### config.mk
export PLATFORM = asap7
export DESIGN_NAME = screen_effects_stage
export DESIGN_NICKNAME = d
export VERILOG_FILES = /design/src/rtl/screen_effects_stage.sv
export SDC_FILE = /design/constraint.sdc
export NUM_CORES = 1
export LEC_CHECK = 0
export BUFFER_PORTS_ARGS = -buffer_cell BUFx2_ASAP7_75t_R
export CAP_MARGIN = 15
export CELL_PAD_IN_SITES_DETAIL_PLACEMENT = 1
export CELL_PAD_IN_SITES_GLOBAL_PLACEMENT = 1
export CORE_MARGIN = 2.5
export CORE_UTILIZATION = 48
export CORNER = TC
export CTS_BUF_LIST = BUFx4_ASAP7_75t_R BUFx8_ASAP7_75t_R
export DETAILED_ROUTE_END_ITERATION = 10
export PLACE_DENSITY_LB_ADDON = 0.1
export SKIP_LAST_GASP = 1
export SYNTH_ARGS = -nofsm -noshare
export SYNTH_HDL_FRONTEND = slang
export SYNTH_SLANG_ARGS = --single-unit
### constraint.sdc
# times in ps, capacitances in fF
create_clock -name clk -period 830 [get_ports clk]
set_input_delay 41.5 -clock clk [delete_from_list [all_inputs] [get_ports clk]]
set_output_delay 41.5 -clock clk [all_outputs]
set_load 2 [all_outputs]
### src/rtl/screen_effects_stage.sv
// Full-screen effect stage after the object priority mux: red hit flash and
// stepped fade-to-black on death, timed in frames, one clock of pixel latency.
module screen_effects_stage #(
  parameter int         FLASH_FRAMES = 24,
  parameter int         FLASH_TOGGLE = 4,
  parameter logic [7:0] FLASH_TINT   = 8'd96,
  parameter int         FADE_STEP    = 6
) (
  input  logic       clk,
  input  logic       reset,
  input  logic [7:0] redIn,
  input  logic [7:0] greenIn,
  input  logic [7:0] blueIn,
  input  logic       startOfFrame,
  input  logic       hitPulse,
  input  logic       deathPulse,
  input  logic       restartPulse,
  output logic [7:0] redOut,
  output logic [7:0] greenOut,
  output logic [7:0] blueOut,
  output logic       fadeDone
);

  localparam int FW = $clog2(FLASH_FRAMES + 1);
  localparam int TW = $clog2(FLASH_TOGGLE + 1);
  localparam int SW = $clog2(FADE_STEP + 1);

  typedef enum logic [1:0] {IDLE, FLASH, FADE, BLACK} state_t;

  state_t          state_reg, state_next;
  logic [FW-1:0]   frame_cnt_reg, frame_cnt_next;
  logic [TW-1:0]   tog_cnt_reg, tog_cnt_next;
  logic            tint_reg, tint_next;
  logic [SW-1:0]   step_cnt_reg, step_cnt_next;
  logic [3:0]      level_reg, level_next;
  logic [2:0][7:0] pix_in, pix_next, pix_reg;
  logic [7:0]      scaled [3];
  logic [8:0]      tint_sum;
  logic [7:0]      tinted_red;

  // Channel 2 is red, 1 green, 0 blue.
  assign pix_in = {redIn, greenIn, blueIn};

  genvar gi;
  generate
    for (gi = 0; gi < 3; gi++) begin : g_scale
      logic [11:0] prod;
      assign prod       = {4'd0, pix_in[gi]} * {8'd0, level_reg};
      assign scaled[gi] = prod[10:3];
    end
  endgenerate

  assign tint_sum   = {1'b0, redIn} + {1'b0, FLASH_TINT};
  assign tinted_red = tint_sum[8] ? 8'hFF : tint_sum[7:0];

  always_comb begin
    state_next     = state_reg;
    frame_cnt_next = frame_cnt_reg;
    tog_cnt_next   = tog_cnt_reg;
    tint_next      = tint_reg;
    step_cnt_next  = step_cnt_reg;
    level_next     = level_reg;
    if (restartPulse) begin
      state_next     = IDLE;
      frame_cnt_next = '0;
      tog_cnt_next   = '0;
      tint_next      = 1'b0;
      step_cnt_next  = '0;
      level_next     = 4'd8;
    end else if (deathPulse && (state_reg == IDLE || state_reg == FLASH)) begin
      state_next     = FADE;
      frame_cnt_next = '0;
      tog_cnt_next   = '0;
      tint_next      = 1'b0;
      step_cnt_next  = '0;
      level_next     = 4'd8;
    end else if (hitPulse && (state_reg == IDLE || state_reg == FLASH)) begin
      state_next     = FLASH;
      frame_cnt_next = '0;
      tog_cnt_next   = '0;
      tint_next      = 1'b1;
    end else if (startOfFrame) begin
      case (state_reg)
        FLASH: begin
          if (frame_cnt_reg == FW'(FLASH_FRAMES - 1)) begin
            state_next     = IDLE;
            frame_cnt_next = '0;
            tog_cnt_next   = '0;
            tint_next      = 1'b0;
          end else begin
            frame_cnt_next = frame_cnt_reg + 1'b1;
            // Separate half-period counter avoids a modulo on frame count.
            if (tog_cnt_reg == TW'(FLASH_TOGGLE - 1)) begin
              tog_cnt_next = '0;
              tint_next    = ~tint_reg;
            end else begin
              tog_cnt_next = tog_cnt_reg + 1'b1;
            end
          end
        end
        FADE: begin
          if (step_cnt_reg == SW'(FADE_STEP - 1)) begin
            step_cnt_next = '0;
            level_next    = level_reg - 1'b1;
            if (level_reg == 4'd1) state_next = BLACK;
          end else begin
            step_cnt_next = step_cnt_reg + 1'b1;
          end
        end
        default: ;
      endcase
    end
  end

  always_comb begin
    pix_next = pix_in;
    case (state_reg)
      FLASH:   if (tint_reg) pix_next[2] = tinted_red;
      FADE:    pix_next = {scaled[2], scaled[1], scaled[0]};
      BLACK:   pix_next = '0;
      default: ;
    endcase
  end

  always_ff @(posedge clk or posedge reset) begin
    if (reset) begin
      state_reg     <= IDLE;
      frame_cnt_reg <= '0;
      tog_cnt_reg   <= '0;
      tint_reg      <= 1'b0;
      step_cnt_reg  <= '0;
      level_reg     <= 4'd8;
      pix_reg       <= '0;
    end else begin
      state_reg     <= state_next;
      frame_cnt_reg <= frame_cnt_next;
      tog_cnt_reg   <= tog_cnt_next;
      tint_reg      <= tint_next;
      step_cnt_reg  <= step_cnt_next;
      level_reg     <= level_next;
      pix_reg       <= pix_next;
    end
  end

  assign redOut   = pix_reg[2];
  assign greenOut = pix_reg[1];
  assign blueOut  = pix_reg[0];
  assign fadeDone = (state_reg == BLACK);

endmodule

==> summary.txt, run 1 <==
Status -> finished, final reports clean
Distinct cells, synth -> 36
M2 WL -> 560 um
R2R setup slack -> 152 ps
Setup violations, final -> 0
Max-slew violations -> 0
#FFs+latches synth -> 42
Routed Antenna Nets -> 0
Clock Tree Buf Depth -> 2
Dominant cells by area after synthesis -> DFFASRHQNx1 24%, FAx1 12%, AND2x2 11%, XNOR2x2 8.4%, INVx1 6.0%
Dpl cell area -> 71.9 um^2
VDD IR-drop max -> 0.802 mV
Final instance area -> 72.9 um^2
Post-synthesis async set-or-reset flop share -> 100%
Largest net degree at the start of global routing -> 43
Pre-antenna DRT Iters -> 4
Minimum clock period -> 678 ps
Die Y -> 16.7 um
Hold Crit Class -> input port to register
Core region area -> 132 um^2
Synth Instances -> 522
Num CTS Buffers -> 5
Final Hold Slack -> 2.81 ps
Largest family of logic cells by synthesized area -> simple AND/OR/NAND/NOR gates
Die ar. -> 278 um^2
FMAX -> 1470 MHz
CP startpoint kind -> register
Worst setup path start -> level_reg[1]$_DFFE_PP0P_
GRT Residual Overflow -> 0
First-pass GRT wire length -> 2290 um
Setup TNS -> 0 ps
Synth area leader -> DFFASRHQNx1
Wire per inst -> 2.03 um
RePlAce Congestion -> 0.545
M2 Track Usage GR -> 13.8%
PD cells -> 1860 nW/um^2
Final net count -> 673
DR DRC count -> 0
Die Wd -> 16.7 um
CP endpoint -> redOut[6]$_DFF_PP0_
Total GRT Usage -> 6.24%
Clk sinks -> 42
Root buffer cell -> BUFx4
R2R Path End -> redOut[6]$_DFF_PP0_
Vias per inst -> 6.64
Fin. Hold Viols -> 0
Starting DRC count in detailed routing -> 123
Register area -> 15.9 um^2
DRT Wirelength -> 1410 um
Synth Cell Area -> 65.3 um^2
Simple-Gate Fraction of Synth Area -> 23.6%
GRT M4 Usage -> 2.20%
CP Capture Type -> register
Worst Tran Pin Value -> 245 ps
Area Overhead vs Synth -> 11.6%
Antenna Cells -> 0
Tcrit/Tclk final -> 81.7%
R2R cell count -> 14
Yosys top cell area share -> 24.4%
Register area share after synthesis -> 24.4%
Unrepaired setup endpoints after global routing -> no
Share of post-route cells with drive strength above 1 -> 42.5%
RR Startpoint -> level_reg[1]$_DFFE_PP0P_
Top fanout value on the critical path -> 21
Post-synthesis compound-gate area fraction -> 14.5%
CTS tree -> built
CP Class -> register to register
Hold Path Cell Cnt -> 2
Worst EP required -> 875 ps
Clk slew on worst S/H paths -> 30 ps
Adder-Cell Fraction of Synth Area -> 16.8%
Synth Flop Type -> DFFASRHQNx1
H-tree levels -> 2
Port bufs -> 54
Yosys warnings -> 1
Total length of routed M4 wires -> 105 um
Clock latency on the worst-skew pair -> 61 ps
Gr busiest metal -> M2
Worst Path Arrival -> 723 ps
IO Count -> 55
Commonest non-fill, non-tap cell in the layout -> INVx1
Layout fillers -> 1,012
Clock Skew -> 4.99 ps
Starting Density -> 49.6%
Wire length on M3 -> 686 um
Hpwl dp -> 1090 um
Vias in the first global route -> 4,536
FP Rows -> 42
Slew margin rel. -> 23.5%
M3 track demand over resource -> 12.4%
Most frequent cells in the layout -> 88 x INVx1, 85 x AND2x2, 56 x BUFx2
Maximum capacitance violations -> 0
Multi-input logic area -> 43.5 um^2
Xor/xnor share of the synthesized area -> 11.8%
Syn Area/Cell -> 0.125 um^2
Routed vias -> 4,588
Static leakage -> 55.6 nW
==> worst min path at each step <==
stage | slack, ps | start | to
2_1_floorplan | 47 | blueIn[2] | blueOut[2]$_DFF_PP0_
3_3_place_gp | 55 | tog_cnt_reg[2]$_DFFE_PP0P_ | tog_cnt_reg[2]$_DFFE_PP0P_
3_5_place_dp | 58 | tog_cnt_reg[2]$_DFFE_PP0P_ | tog_cnt_reg[2]$_DFFE_PP0P_
4_1_cts | 1 | deathPulse | state_reg[1]$_DFFE_PP0P_
5_1_grt | 1 | greenIn[4] | greenOut[4]$_DFF_PP0_
6_report | 3 | blueIn[5] | blueOut[5]$_DFF_PP0_
==> cells in the mapped netlist, types with 4 or more instances <==
master and number:
OA211x2 7, AO221x1 6, AO22x1 15, OA21x2 11, AND3x1 16, BUFx2 18
INVx1 89, FAx1 37, NAND2x1 25, AOI21x1 8, DFFASRHQNx1 42, XOR2x2 14
OR2x2 6, XNOR2x2 34, NOR2x1 13, OAI21x1 7, AO21x1 20, INVx2 4
AND2x2 85, OR3x1 13, OR4x1 8, MAJx2 26
==> layout make-up <==
class / count / area share [%]
multi-input combinational: 365 / 59.7
sequential: 42 / 21.9
timing repair buffer: 57 / 5.72
inverter: 93 / 5.68
tap: 84 / 3.36
tie: 42 / 2.52
clock buffer: 5 / 0.700
clock inverter: 3 / 0.420
==> worst max-delay path, stage by stage (launching register included) <==
cell and delay [ps]:
DFFASRHQNx1 96, INVx1 90, AND2x2 41, XNOR2x2 37, XNOR2x2 31, FAx1 67
FAx1 56, FAx1 45, MAJx2 42, MAJx2 31, MAJx2 30, MAJx2 31
OR3x1 30, NAND2x1 13, AO21x1 19
==> kinds of logic after synthesis <==
logic type | count (synthesis)
buf+inv | 114
flops | 42
fa+ha+maj | 63
simple gates | 172
compound gates | 82
xor+xnor | 48
other cells | 1
==> where the power goes <==
part | switching [mW] | internal, mW
clock network | 0.0250 | 0.0132
registers | 0.00363 | 0.0490
logic | 0.0247 | 0.0201
==> routing by layer <==
metal	part of all wire [%]	vias up
M1	-	1717
M2	40	2668
M3	49	163
M4	7.5	36
M5	3.6	2
M6	0.14	2
M7	0.071	-
==> what timing repair did <==
| action | 4_1_cts | 5_1_grt |
|---|---|---|
| hold endpoints to repair | 0 | 2 |
| setup buffers | 0 | 0 |
| hold buffers | 0 | 2 |
| endpoints found under the setup margin | 0 | 0 |
| gates resized for setup | 0 | 0 |
==> through the flow <==
stage | util, % | power, mW | worst slack (ps) | std cells
final | 55.3 | 0.136 | 152 | 691
after CTS | 55.2 | 0.137 | 150 | 689
after detailed placement | 54.6 | 0.0993 | 155 | 681
after global routing | 55.3 | 0.142 | 125 | 691
after floorplan | - | 0.0870 | 226 | 563
after global placement | 54.6 | 0.0986 | 170 | 681
No activity file was read; power rests on OpenSTA's default activity.
==> run 2: changes to the inputs <==
==> constraint.sdc (replaced) <==
# times in ps, capacitances in fF
create_clock -name clk -period 640 [get_ports clk]
set_input_delay 32 -clock clk [delete_from_list [all_inputs] [get_ports clk]]
set_output_delay 32 -clock clk [all_outputs]
set_load 2 [all_outputs]
==> summary.txt, run 2 (synthesis gave the netlist of run 1 again) <==
Die Y -> 16.7 um (unchanged)
Post-CTS setup buffer count -> 0 (unchanged)
M2 Track Usage GR -> 13.4% (was 13.8%)
RR Startpoint -> level_reg[1]$_DFFE_PP0P_ (unchanged)
PD cells -> 2350 nW/um^2 (was 1860 nW/um^2)
CTS tree -> built (unchanged)
M2 WL -> 534 um (was 560 um)
Die Wd -> 16.7 um (unchanged)
Routed Antenna Nets -> 0 (unchanged)
Minimum clock period -> 605 ps (was 678 ps)
GRT M4 Usage -> 1.92% (was 2.20%)
Hold Crit Class -> input port to register (unchanged)
Die ar. -> 278 um^2 (unchanged)
FMAX -> 1650 MHz (was 1470 MHz)
CP Class -> register to register (unchanged)
Clock Skew -> 4.17 ps (was 4.99 ps)
Worst Path Arrival -> 649 ps (was 723 ps)
Util after Layout -> 56.7% (was 55.3%)
Clock Tree Buf Depth -> 2 (unchanged)
RePlAce Congestion -> 0.535 (was 0.545)
First-pass GRT wire length -> 2320 um (was 2290 um)
Starting DRC count in detailed routing -> 103 (was 123)
Total length of routed M4 wires -> 102 um (was 105 um)
Fin. Hold Viols -> 0 (unchanged)
M3 track demand over resource -> 13.6% (was 12.4%)
Clk sinks -> 42 (unchanged)
Final net count -> 697 (was 673)
GRT Residual Overflow -> 0 (unchanged)
Vias in the first global route -> 4,643 (was 4,536)
CP startpoint kind -> register (unchanged)
Max-slew violations -> 0 (unchanged)
Starting Density -> 49.6% (unchanged)
Resize count post-CTS -> 0 (unchanged)
R2R Path End -> redOut[6]$_DFF_PP0_ (unchanged)
H-tree levels -> 2 (unchanged)
Dpl cell area -> 72.4 um^2 (was 71.9 um^2)
Slew margin rel. -> 37.6% (was 23.5%)
Antenna Cells -> 0 (unchanged)
Commonest non-fill, non-tap cell in the layout -> INVx1 (unchanged)
FP Rows -> 42 (unchanged)
CP endpoint -> redOut[6]$_DFF_PP0_ (unchanged)
Root buffer cell -> BUFx4 (unchanged)
VDD IR-drop max -> 1.20 mV (was 0.802 mV)
CP Capture Type -> register (unchanged)
Share of post-route cells with drive strength above 1 -> 44.7% (was 42.5%)
Vias per inst -> 6.53 (was 6.64)
Static leakage -> 57.9 nW (was 55.6 nW)
Most frequent cells in the layout -> 88 x INVx1, 85 x AND2x2, 74 x BUFx2 (was 88 x INVx1, 85 x AND2x2, 56 x BUFx2)
Top fanout value on the critical path -> 16 (was 21)
Worst setup path start -> level_reg[1]$_DFFE_PP0P_ (unchanged)
Setup violations, final -> 0 (unchanged)
Setup TNS -> 0 ps (unchanged)
Worst Tran Pin Value -> 200 ps (was 245 ps)
Unrepaired setup endpoints after global routing -> no (unchanged)
R2R setup slack -> 35 ps (was 152 ps)
Largest net degree at the start of global routing -> 43 (unchanged)
Tcrit/Tclk final -> 94.6% (was 81.7%)
Clk slew on worst S/H paths -> 29 ps (was 30 ps)
Total GRT Usage -> 6.37% (was 6.24%)
Port bufs -> 54 (unchanged)
Final instance area -> 74.6 um^2 (was 72.9 um^2)
Clock latency on the worst-skew pair -> 60 ps (was 61 ps)
Worst EP required -> 683 ps (was 875 ps)
R2R cell count -> 14 (unchanged)
Num CTS Buffers -> 5 (unchanged)
Routed vias -> 4,666 (was 4,588)
Core region area -> 132 um^2 (unchanged)
Pre-antenna DRT Iters -> 4 (unchanged)
DR DRC count -> 0 (unchanged)
Design Power -> 0.175 mW (was 0.136 mW)
Status -> finished, final reports clean (unchanged)
Hold buffer count at cts -> 18 (was 0)
Gr busiest metal -> M3 (was M2)
DRT Wirelength -> 1420 um (was 1410 um)
Maximum capacitance violations -> 0 (unchanged)
Wire length on M3 -> 742 um (was 686 um)
Wire per inst -> 1.99 um (was 2.03 um)
IO Count -> 55 (unchanged)
Hpwl dp -> 1100 um (was 1090 um)
Area Overhead vs Synth -> 14.3% (was 11.6%)
[run 2: power by group]
part	internal (mW)	switching [mW]	total, mW
logic	0.0274	0.0338	0.0612
clock network	0.0164	0.0304	0.0468
registers	0.0636	0.00346	0.0671
total	0.107	0.0676	0.175
[run 2: final cells by class]
type / instances / area [um^2]
repair buffers: 81 / 6.01
well taps: 84 / 2.45
clock inverters: 3 / 0.248
multi-input cells: 365 / 43.5
fillers: 998 / 57.0
tie cells: 42 / 1.84
flip-flops and latches: 42 / 15.9
inverters: 93 / 4.14
clock buffers: 5 / 0.510
[run 2: worst min path at each step]
| stage | start | endpoint | slack (ps) | depth (start not counted) |
|---|---|---|---|---|
| after detailed placement | tog_cnt_reg[2]$_DFFE_PP0P_ | tog_cnt_reg[2]$_DFFE_PP0P_ | 56 | 1 |
| after global placement | tog_cnt_reg[2]$_DFFE_PP0P_ | tog_cnt_reg[2]$_DFFE_PP0P_ | 55 | 1 |
| after floorplan | blueIn[2] | blueOut[2]$_DFF_PP0_ | 38 | 2 |
| final | redIn[2] | redOut[2]$_DFF_PP0_ | 4 | 2 |
| after global routing | redIn[2] | redOut[2]$_DFF_PP0_ | 0.3 | 2 |
| after CTS | greenIn[0] | greenOut[0]$_DFF_PP0_ | 0.8 | 2 |
[run 2: worst max-delay path, cell delays in order, from the launching register on]
cell	delay, ps
DFFASRHQNx1	65
INVx1	51
AND2x2	37
XNOR2x2	37
XNOR2x2	31
FAx1	66
FAx1	56
FAx1	44
MAJx2	42
MAJx2	31
MAJx2	30
MAJx2	31
OR3x1	30
NAND2x1	13
AO21x1	19
[run 2: per-layer routing]
metal  share of wire (%)  up-vias
M1                     -     1764
M2                    38     2684
M3                    52      185
M4                   7.2       33
M5                   3.1        0
M6                     0        0
M7                     0        -
[run 2: stage by stage]
step	setup WS [ps]	hold slack (ps)	cells
after floorplan	35.6	37.5	563
after global placement	49.4	54.7	687
after detailed placement	37.3	56.4	687
after CTS	33.4	0.819	713
after global routing	13.7	0.258	715
final	34.6	4.20	715
==> run 3: changes to the inputs <==
--- a/config.mk
+++ b/config.mk
@@ -6,11 +6,11 @@
 export NUM_CORES = 1
 export LEC_CHECK = 0
 export BUFFER_PORTS_ARGS = -buffer_cell BUFx2_ASAP7_75t_R
-export CAP_MARGIN = 15
+export CAP_MARGIN = 25
 export CELL_PAD_IN_SITES_DETAIL_PLACEMENT = 1
 export CELL_PAD_IN_SITES_GLOBAL_PLACEMENT = 1
 export CORE_MARGIN = 2.5
-export CORE_UTILIZATION = 48
+export CORE_UTILIZATION = 40
 export CORNER = TC
 export CTS_BUF_LIST = BUFx4_ASAP7_75t_R BUFx8_ASAP7_75t_R
 export DETAILED_ROUTE_END_ITERATION = 10
==> summary.txt, run 3 (synthesis gave the netlist of run 1 again) <==
FP Rows -> 46 (was 42)
Highest-delay cell along the critical path -> DFFASRHQNx1 (was FAx1)
FMAX -> 1660 MHz (was 1650 MHz)
R2R setup slack -> 39 ps (was 35 ps)
Largest net degree at the start of global routing -> 43 (unchanged)
Antenna Cells -> 0 (unchanged)
Worst Tran Pin Value -> 152 ps (was 200 ps)
Worst EP required -> 685 ps (was 683 ps)
CP Capture Type -> register (unchanged)
Design Power -> 0.178 mW (was 0.175 mW)
Wire per inst -> 2.01 um (was 1.99 um)
Crit-path cells -> INVx1 -> AND2x2 -> XNOR2x2 -> XNOR2x2 -> FAx1 -> FAx1 -> FAx1 -> MAJx2 -> MAJx2 -> MAJx2 -> MAJx2 -> OR3x1 -> NAND2x1 -> AO21x1 (unchanged)
IO Count -> 55 (unchanged)
Routed vias -> 4,618 (was 4,666)
Worst Path Arrival -> 645 ps (was 649 ps)
CTS tree -> built (unchanged)
RePlAce Congestion -> 0.521 (was 0.535)
Top delay family on crit path -> adder cells (unchanged)
Vias per inst -> 6.39 (was 6.53)
Vias in the first global route -> 4,658 (was 4,643)
R2R cell count -> 14 (unchanged)
CP startpoint kind -> register (unchanged)
Tcrit/Tclk final -> 93.9% (was 94.6%)
Num CTS Buffers -> 5 (unchanged)
Starting DRC count in detailed routing -> 65 (was 103)
DR DRC count -> 0 (unchanged)
Post-CTS setup buffer count -> 0 (unchanged)
Commonest non-fill, non-tap cell in the layout -> INVx1 (unchanged)
Max-slew violations -> 0 (unchanged)
Final net count -> 697 (unchanged)
R2R Path End -> redOut[6]$_DFF_PP0_ (unchanged)
Placed cell count -> 696 (was 687)
Hold Crit Class -> input port to register (unchanged)
Routed Antenna Nets -> 0 (unchanged)
Top fanout value on the critical path -> 16 (unchanged)
Crit path buf inv count -> 1 (unchanged)
Die Y -> 17.8 um (was 16.7 um)
Area Overhead vs Synth -> 14.8% (was 14.3%)
Clock Skew -> 3.83 ps (was 4.17 ps)
Setup TNS -> 0 ps (unchanged)
First-pass GRT wire length -> 2350 um (was 2320 um)
RR Startpoint -> level_reg[1]$_DFFE_PP0P_ (unchanged)
Hpwl dp -> 1130 um (was 1100 um)
Die ar. -> 316 um^2 (was 278 um^2)
Status -> finished, final reports clean (unchanged)
Pre-antenna DRT Iters -> 4 (unchanged)
Clk sinks -> 42 (unchanged)
GRT Residual Overflow -> 0 (unchanged)
H-tree levels -> 2 (unchanged)
Clk slew on worst S/H paths -> 30 ps (was 29 ps)
Worst setup path start -> level_reg[1]$_DFFE_PP0P_ (unchanged)
Maximum capacitance violations -> 0 (unchanged)
VDD IR-drop max -> 0.909 mV (was 1.20 mV)
Slowest stage delay, CP -> 66 ps (about the same)
Levels on crit path -> 14 (unchanged)
Setup violations, final -> 0 (unchanged)
Most frequent cell on the critical path -> MAJx2 (unchanged)
Root buffer cell -> BUFx4 (unchanged)
PD cells -> 2370 nW/um^2 (was 2350 nW/um^2)
Die Wd -> 17.8 um (was 16.7 um)
Core region area -> 158 um^2 (was 132 um^2)
Slew margin rel. -> 52.6% (was 37.6%)
DRT Wirelength -> 1450 um (was 1420 um)
CP endpoint -> redOut[6]$_DFF_PP0_ (unchanged)
CP Class -> register to register (unchanged)
Clock Tree Buf Depth -> 2 (unchanged)
Port bufs -> 54 (unchanged)
Total GRT Usage -> 5.62% (was 6.37%)
Post-route insts no fill -> 723 (was 715)
Static leakage -> 58.0 nW (was 57.9 nW)
Starting Density -> 41.4% (was 49.6%)
Minimum clock period -> 601 ps (was 605 ps)
Fin. Hold Viols -> 0 (unchanged)
Unrepaired setup endpoints after global routing -> no (unchanged)
Clock latency on the worst-skew pair -> 61 ps (was 60 ps)
Share of post-route cells with drive strength above 1 -> 44.7% (unchanged)
Most frequent cells in the layout -> 88 x INVx1, 85 x AND2x2, 73 x BUFx2 (was 88 x INVx1, 85 x AND2x2, 74 x BUFx2)
run 3: cell types whose count changed in the layout (fill, tap and decap cells not counted):
cell,before,now
BUFx2,74,73
BUFx3,7,8
INVx3,1,0
INVx4,2,1
INVx5,0,1
INVx6,0,1
run 3: area by class of cell:
cell class | count | area [um^2]
clock inverter | 3 | 0.306
tap | 92 | 2.68
timing repair buffer | 81 | 6.02
inverter | 93 | 4.14
sequential | 42 | 15.9
fill | 1080 | 82.7
multi-input combinational | 365 | 43.5
clock buffer | 5 | 0.510
tie | 42 | 1.84
run 3: timing repair:
item                       4_1_cts  5_1_grt
hold endpoints to repair        17        1
setup endpoints to repair        0        0
gates resized for setup          0        0
hold buffers                    18        1
run 3: metal layers:
metal,wire length [um],up-vias,global-route usage (%)
M7,0,-,0
M6,0,0,0
M5,37,0,1.37
M4,93,35,1.64
M3,742,163,11.8
M2,577,2656,12.3
M1,-,1764,-
run 3: metrics by stage:
step	util, %	hold slack [ps]	setup WS [ps]	cell area, um^2
6_report	47.5	2.59	39.3	74.9
5_1_grt	47.5	0.0481	9.81	74.9
4_1_cts	47.5	0.0855	34.2	74.9
3_5_place_dp	46.2	56.7	36.7	72.7
3_3_place_gp	46.2	54.9	46.4	72.7
2_1_floorplan	-	37.5	35.6	67.1
run 3: how the worst min path moves through the flow:
stage | slack [ps] | cells past startpoint | endpoint | start
after floorplan | 38 | 2 | blueOut[2]$_DFF_PP0_ | blueIn[2]
after global placement | 55 | 1 | tog_cnt_reg[2]$_DFFE_PP0P_ | tog_cnt_reg[2]$_DFFE_PP0P_
after detailed placement | 57 | 1 | tog_cnt_reg[2]$_DFFE_PP0P_ | tog_cnt_reg[2]$_DFFE_PP0P_
after CTS | 0.09 | 2 | redOut[4]$_DFF_PP0_ | redIn[4]
after global routing | 0.05 | 2 | redOut[1]$_DFF_PP0_ | redIn[1]
final | 3 | 2 | redOut[1]$_DFF_PP0_ | redIn[1]
run 3: power breakdown:
group	internal, mW	switching [mW]
sequential	0.0636	0.00354
clock	0.0172	0.0320
combinational	0.0275	0.0340
total	0.108	0.0695
